File: config.mk
export PLATFORM = asap7
export DESIGN_NAME = hpm_counter_bank_flat
export DESIGN_NICKNAME = d
export VERILOG_FILES = /design/src/rtl/hpm_counter_bank_if.sv /design/src/rtl/hpm_counter_bank.sv /design/src/flat_wrapper.sv
export SDC_FILE = /design/constraint.sdc
export NUM_CORES = 2
export LEC_CHECK = 0
export ABC_CLOCK_PERIOD_IN_PS = 1448
export BUFFER_PORTS_ARGS = -buffer_cell BUFx2_ASAP7_75t_R
export CAP_MARGIN = 25
export CORE_MARGIN = 2.5
export CORE_UTILIZATION = 51
export CORNER = BC
export CTS_BUF_LIST = BUFx16f_ASAP7_75t_R
export DETAILED_ROUTE_END_ITERATION = 16
export GPL_ROUTABILITY_DRIVEN = 0
export PLACE_DENSITY = 0.66
export SETUP_SLACK_MARGIN = 20.0
export SKIP_CTS_REPAIR_TIMING = 1
export SLEW_MARGIN = 25
export SYNTH_ARGS = -nofsm -noshare
export SYNTH_HDL_FRONTEND = slang
export SYNTH_SLANG_ARGS = --single-unit
File: constraint.sdc
# times in ps, capacitances in fF
create_clock -name clock -period 1448 [get_ports clock]
set_input_delay 72.4 -clock clock [delete_from_list [all_inputs] [get_ports clock]]
set_output_delay 72.4 -clock clock [all_outputs]
set_load 0.5 [all_outputs]
File: src/rtl/hpm_counter_bank_if.sv
// CSR access port of the HPM counter bank: one write channel and one
// combinational read channel shared by the CSR unit.
interface hpm_counter_bank_if #(
    parameter int IDX_W = 3
);
    logic             wr_valid;
    logic             wr_sel;
    logic [IDX_W-1:0] wr_idx;
    logic [63:0]      wr_data;
    logic [1:0]       rd_sel;
    logic [IDX_W-1:0] rd_idx;
    logic [63:0]      rd_data;

    // CSR unit side
    modport master (
        output wr_valid, wr_sel, wr_idx, wr_data, rd_sel, rd_idx,
        input  rd_data
    );

    // Counter bank side
    modport slave (
        input  wr_valid, wr_sel, wr_idx, wr_data, rd_sel, rd_idx,
        output rd_data
    );
endinterface

File: src/rtl/hpm_counter_bank.sv
// Hardware performance-monitor counter bank.
// NUM_COUNTERS generic counters, each with its own event-select register,
// inhibit bit and sticky overflow flag. Counters accumulate multi-count
// per-cycle event increments; any overflow raises lcofi_irq one cycle later.
// Optional feature: define HPM_SNAPSHOT_EN to add the snap_req input and a
// shadow register per counter, readable through rd_sel = 2.
module hpm_counter_bank #(
    parameter int NUM_COUNTERS = 8,
    parameter int CNT_WIDTH    = 64,
    parameter int NUM_EVENTS   = 16,
    parameter int INC_W        = 3
) (
    input  logic                         clock,
    input  logic                         reset,
    input  logic [NUM_EVENTS*INC_W-1:0]  evt_inc,
    input  logic [NUM_COUNTERS-1:0]      inhibit,
`ifdef HPM_SNAPSHOT_EN
    input  logic                         snap_req,
`endif
    hpm_counter_bank_if.slave            csr,
    output logic [NUM_COUNTERS-1:0]      of_vec,
    output logic                         lcofi_irq
);

    localparam int IDX_W = (NUM_COUNTERS > 1) ? $clog2(NUM_COUNTERS) : 1;
    localparam int SEL_W = $clog2(NUM_EVENTS + 1);

    // Unpacked view of the event increments, one entry per event
    logic [INC_W-1:0]     evt_arr  [NUM_EVENTS];
    // Per-counter state gathered for the read mux
    logic [CNT_WIDTH-1:0] cnt_q    [NUM_COUNTERS];
    logic [SEL_W-1:0]     sel_q    [NUM_COUNTERS];
`ifdef HPM_SNAPSHOT_EN
    logic [CNT_WIDTH-1:0] shadow_q [NUM_COUNTERS];
`endif
    logic                 lcofi_reg;
    logic [63:0]          rd_mux;

    genvar gi;

    for (gi = 0; gi < NUM_EVENTS; gi++) begin : g_evt
        assign evt_arr[gi] = evt_inc[gi*INC_W +: INC_W];
    end

    for (gi = 0; gi < NUM_COUNTERS; gi++) begin : g_cnt
        logic [CNT_WIDTH-1:0] cnt_reg, cnt_next;
        logic [SEL_W-1:0]     sel_reg, sel_next;
        logic                 of_reg, of_next;
        logic [INC_W-1:0]     inc;
        logic                 sel_ok;
        logic [CNT_WIDTH:0]   sum;
        logic                 wr_hit;

        // Pick the selected event's increment; sel 0 or beyond NUM_EVENTS never matches
        always_comb begin
            inc    = '0;
            sel_ok = 1'b0;
            for (int k = 0; k < NUM_EVENTS; k++) begin
                if (sel_reg == SEL_W'(k + 1)) begin
                    inc    = evt_arr[k];
                    sel_ok = 1'b1;
                end
            end
        end

        // Out-of-range write indices never match any generated counter
        assign wr_hit = csr.wr_valid && (csr.wr_idx == IDX_W'(gi));
        assign sum    = {1'b0, cnt_reg} + (CNT_WIDTH+1)'(inc);

        // Next state: counting first, then a counter write overrides it,
        // and an event write owns sel and OF (written OF beats a same-cycle carry)
        always_comb begin
            cnt_next = cnt_reg;
            sel_next = sel_reg;
            of_next  = of_reg;
            if (sel_ok && !inhibit[gi]) begin
                cnt_next = sum[CNT_WIDTH-1:0];
                if (sum[CNT_WIDTH]) begin
                    of_next = 1'b1;
                end
            end
            if (wr_hit && !csr.wr_sel) begin
                cnt_next = csr.wr_data[CNT_WIDTH-1:0];
                of_next  = of_reg;
            end
            if (wr_hit && csr.wr_sel) begin
                sel_next = csr.wr_data[SEL_W-1:0];
                of_next  = csr.wr_data[63];
            end
        end

        // Counter, select and overflow state registers
        always_ff @(posedge clock or posedge reset) begin
            if (reset) begin
                cnt_reg <= '0;
                sel_reg <= '0;
                of_reg  <= 1'b0;
            end else begin
                cnt_reg <= cnt_next;
                sel_reg <= sel_next;
                of_reg  <= of_next;
            end
        end

`ifdef HPM_SNAPSHOT_EN
        logic [CNT_WIDTH-1:0] shadow_reg;

        // Shadow captures the pre-edge counter value on a snapshot request
        always_ff @(posedge clock or posedge reset) begin
            if (reset) begin
                shadow_reg <= '0;
            end else if (snap_req) begin
                shadow_reg <= cnt_reg;
            end
        end

        assign shadow_q[gi] = shadow_reg;
`endif

        assign cnt_q[gi]  = cnt_reg;
        assign sel_q[gi]  = sel_reg;
        assign of_vec[gi] = of_reg;
    end

    // Interrupt request follows the OR of the overflow flags one cycle late
    always_ff @(posedge clock or posedge reset) begin
        if (reset) begin
            lcofi_reg <= 1'b0;
        end else begin
            lcofi_reg <= |of_vec;
        end
    end

    assign lcofi_irq = lcofi_reg;

    // Combinational read of current state; unmatched index or target reads 0
    always_comb begin
        rd_mux = '0;
        for (int i = 0; i < NUM_COUNTERS; i++) begin
            if (csr.rd_idx == IDX_W'(i)) begin
                case (csr.rd_sel)
                    2'd0:    rd_mux = 64'(cnt_q[i]);
                    2'd1:    rd_mux = {of_vec[i], 63'(sel_q[i])};
`ifdef HPM_SNAPSHOT_EN
                    2'd2:    rd_mux = 64'(shadow_q[i]);
`endif
                    default: rd_mux = '0;
                endcase
            end
        end
    end

    assign csr.rd_data = rd_mux;

endmodule

File: src/flat_wrapper.sv
// flat-port wrapper written by rule: the top's interface ports become plain ports
module hpm_counter_bank_flat 
#(
    parameter int NUM_COUNTERS = 8,
    parameter int CNT_WIDTH    = 64,
    parameter int NUM_EVENTS   = 16,
    parameter int INC_W        = 3
)
  (clock, reset, evt_inc, inhibit, of_vec, lcofi_irq, csr_wr_valid, csr_wr_sel, csr_wr_idx, csr_wr_data, csr_rd_sel, csr_rd_idx, csr_rd_data);
  hpm_counter_bank_if #(.IDX_W((3))) csr_i ();
  input  logic clock;
  input  logic reset;
  input  logic [NUM_EVENTS*INC_W-1:0] evt_inc;
  input  logic [NUM_COUNTERS-1:0] inhibit;
  output logic [NUM_COUNTERS-1:0] of_vec;
  output logic lcofi_irq;
  input wire logic [$bits(csr_i.wr_valid)-1:0] csr_wr_valid;
  input wire logic [$bits(csr_i.wr_sel)-1:0] csr_wr_sel;
  input wire logic [$bits(csr_i.wr_idx)-1:0] csr_wr_idx;
  input wire logic [$bits(csr_i.wr_data)-1:0] csr_wr_data;
  input wire logic [$bits(csr_i.rd_sel)-1:0] csr_rd_sel;
  input wire logic [$bits(csr_i.rd_idx)-1:0] csr_rd_idx;
  output wire logic [$bits(csr_i.rd_data)-1:0] csr_rd_data;
  assign csr_i.wr_valid = csr_wr_valid;
  assign csr_i.wr_sel = csr_wr_sel;
  assign csr_i.wr_idx = csr_wr_idx;
  assign csr_i.wr_data = csr_wr_data;
  assign csr_i.rd_sel = csr_rd_sel;
  assign csr_i.rd_idx = csr_rd_idx;
  assign csr_rd_data = csr_i.rd_data;
  hpm_counter_bank #(.NUM_COUNTERS(NUM_COUNTERS), .CNT_WIDTH(CNT_WIDTH), .NUM_EVENTS(NUM_EVENTS), .INC_W(INC_W)) u_core (.clock(clock), .reset(reset), .evt_inc(evt_inc), .inhibit(inhibit), .csr(csr_i), .of_vec(of_vec), .lcofi_irq(lcofi_irq));
endmodule
==> results.ini <==
[status]
status=finished, final reports clean

[die]
coreArea_sq_mm=0.001301
io_pins=205
die_y_um=41.28
rows=133
die_area_sq_mm=0.001704
initial_utilization_pct=51.59
die_x_um=41.28

[clock_network]
clockBufferDepth=3
clkSlewWorstSetupHoldPaths_ps=12
clkLatencyLatePin_ps=72
h-tree-depth=2
cts_inserted_buffers=34
root_buffer=BUFx16f
cts_tree=done
cts_sinks=561

[logic_synthesis]
synth.distinct_cells=44
async_flop_share_pct=100.0
ys.flop_type=DFFASRHQNx1
yosysSeqAreaShare_pct=31.68
yosysWarningCount=1
syn_inst=5112
syn-cell-area_sq_um=671.3
avgSynthCellArea_sq_um=0.1313
yosys_register_bits=561

[setup_path]
crit_chain=BUFx2 > OR2x2 > OR3x2 > BUFx3 > OAI22x1 > BUFx2
crit_buf_inv=3
crit_required_ps=1376
crit_arrival_ps=490
reg2reg_from=u_core.g_cnt[1].sel_reg[3]$_DFFE_PP0P_
r2r_cells=16
reg2reg_to=u_core.g_cnt[1].cnt_reg[63]$_DFFE_PP0P_
r2r_setup_slack_ps=913
start_kind=primary input
crit_fanout=59
crit_path_end_kind=output port
slowest_stage=OR2x2
path_class=in -> out
crit_path_frequent_cell=BUFx2
crit_path_max_incr_delay_ps=77
crit_family=simple AND/OR/NAND/NOR gates

[sta]
setup_viol_count_final=0
fin_crit_ps=562.8
min_period_over_period_pct=38.86
slew_headroom_pct=18.37
slew_violations=0
fmax_ghz=1.777
hold_viol=0
tightestPinTransition_ps=261.2
fin_ws_ps=885.2
skew_ps=9.792
fin_tns_setup_ps=0
timing.hold.ws_ps=20.57
rsz0062_at_grt=false

[grt]
grt_pass1_vias=48908
grt_max_degree=128
grtUsageTotal_pct=17.50
grt_pass1_wl_um=35430
grt_overflow=0

[power]
p_leak_nw=399.1
ir_drop_v=0.001803
p_per_area_mw_per_mm2=3609

[layout]
postLayoutCellArea_sq_um=712.5
largest_reg_flops=512
stdcell_count=5924
area_delta_synth_final_pct=6.138
drive_above_1_share_pct=26.95
fin_nets=5709
num_antenna_cells=0

[route]
postRouteAntennaNets=0
routed-wl-m4_um=4562
avgViaCountPerCell=10.48
wl_m2_um=7571
drt_iter0_markers=2365
first_pass_iters=6
routed-wl-m3_um=12360
post-route-drc-count=0
wirelength_um=26400
vias=62079
routedWlPerCell_um=4.456

[hold_path]
worstHoldPathType=in -> async

[place]
dp_hpwl_um=19440
preCtsSetupSlack_ps=928.0
dp_cells=5855
place_area_sq_um=695.8
port_buffers=204

[flow_run]
drv_cap=0

==> worst reg2reg max path: stages (launching register included) <==
cell and delay (ps):
DFFASRHQNx1 58, INVx1 24, AND3x1 41, AND2x2 26, AO221x1 26, OA31x2 28
FAx1 21, INVx1 21, FAx1 37, OR2x2 32, OR4x1 37, OR3x1 32
OR3x1 31, OR5x1 41, OR3x1 26, XOR2x2 25, AO21x1 13
==> final cells by class <==
cell class | instances | area (sq um)
clock buffers | 37 | 11.87
multi-input cells | 3893 | 418.6
inverters | 266 | 11.74
fillers | 7277 | 588.7
flip-flops and latches | 561 | 212.7
well taps | 333 | 9.710
clock inverters | 22 | 1.823
tie cells | 561 | 24.54
repair buffers | 251 | 21.49
==> layer usage <==
layer | share of wire [%] | global-route usage [%]
M7 | 0.015 | 0.02590
M6 | 0.15 | 0.08550
M5 | 7.0 | 7.365
M4 | 17 | 6.789
M3 | 47 | 34.63
M2 | 29 | 37.09
==> per-stage QoR <==
| stage | power (W) | utilization [%] |
|---|---|---|
| 2_1_floorplan | 0.001903 | - |
| 3_3_place_gp | 0.002062 | 53.48 |
| 3_5_place_dp | 0.002068 | 53.48 |
| 4_1_cts | 0.002532 | 54.53 |
| 5_1_grt | 0.002608 | 54.76 |
| 6_report | 0.002571 | 54.76 |
==> logic make-up (layout without fill, tap and decap cells) <==
group / after synthesis / in the layout / synth area share, %
AO/OA/AOI/OAI: 1256 / 1256 / 20.66
XOR/XNOR: 450 / 450 / 10.75
adder cells (fa/ha/maj): 22 / 22 / 0.5278
buffers and inverters: 657 / 576 / 6.012
flip-flops: 561 / 561 / 31.68
other: 1 / 561 / 0.006516
AND/OR/NAND/NOR: 2165 / 2165 / 30.36
==> worst max path at each step <==
| stage | from | cells after the start | to | slack [ps] |
|---|---|---|---|---|
| after global placement | csr_rd_sel[0] | 6 | csr_rd_data[29] | 932 |
| after floorplan | reset | 1 | u_core.g_cnt[0].cnt_reg[0]$_DFFE_PP0P_ | 294 |
| after detailed placement | csr_rd_sel[0] | 6 | csr_rd_data[26] | 928 |
| after global routing | csr_rd_sel[0] | 6 | csr_rd_data[26] | 892 |
| final | csr_rd_sel[0] | 6 | csr_rd_data[26] | 885 |
| after CTS | csr_rd_sel[0] | 6 | csr_rd_data[26] | 927 |
==> cells in the mapped netlist (5+ instances only) <==
cell type / count / area (sq um)
AND2x2: 225 / 19.68
OR4x1: 295 / 30.11
AO22x1: 10 / 1.312
OA211x2: 110 / 12.83
MAJx2: 13 / 1.706
OR3x1: 300 / 26.24
OR2x2: 146 / 12.77
DFFASRHQNx1: 561 / 212.7
OAI22x1: 39 / 5.686
AO32x1: 106 / 12.36
AOI21x1: 16 / 1.866
AO21x1: 596 / 52.14
AO31x2: 17 / 3.966
AOI211x1: 6 / 1.050
AO221x1: 43 / 6.269
OA31x2: 10 / 2.187
OA22x2: 114 / 16.62
OAI21x1: 85 / 9.914
XOR2x2: 239 / 38.33
FAx1: 9 / 1.837
INVx1: 263 / 11.50
OA21x2: 76 / 7.757
AND5x1: 64 / 7.465
NOR2x1: 159 / 13.91
BUFx2: 385 / 28.07
AO33x2: 12 / 1.750
NAND3x1: 5 / 0.8019
AND3x1: 562 / 49.16
NAND2x1: 87 / 7.611
AND4x1: 151 / 15.41
NOR3x1: 16 / 2.566
OR5x1: 155 / 18.08
XNOR2x2: 211 / 33.84
==> placed cells by master, fill, tap and decap left out, drive strengths merged <==
master	netlist	routed
OA22	114	114
AND5	64	64
OR2	146	146
FA	9	9
AO21	597	597
OR3	300	300
DFFASRHQN	561	561
INV	266	286
AND2	225	225
AO221	43	43
XNOR2	211	211
OA21	76	76
TIEHI	1	561
OA31	10	10
AO211	3	3
MAJ	13	13
AO32	106	106
OAI21	85	85
NOR3	16	16
NAND3	5	5
OA211	110	110
AO31	17	17
BUF	391	288
AO22	10	10
AOI211	6	6
OA33	2	2
CKINVDC	0	2
NOR2	159	159
AOI21	16	16
AND3	562	562
XOR2	239	239
OAI22	39	39
OR4	295	295
OR5	155	155
NAND2	87	87
OA222	4	4
AOI221	4	4
AND4	151	151
AO33	12	12
AO222	2	2
==> power breakdown <==
| part | switching, W | total (W) | internal (W) |
|---|---|---|---|
| sequential | 0.000317 | 0.00108 | 0.000760 |
| combinational | 0.000490 | 0.00102 | 0.000527 |
| clock | 0.000238 | 0.000477 | 0.000239 |
| total | 0.00105 | 0.00257 | 0.00153 |
Note: power is estimated with default switching activity, not from simulation.
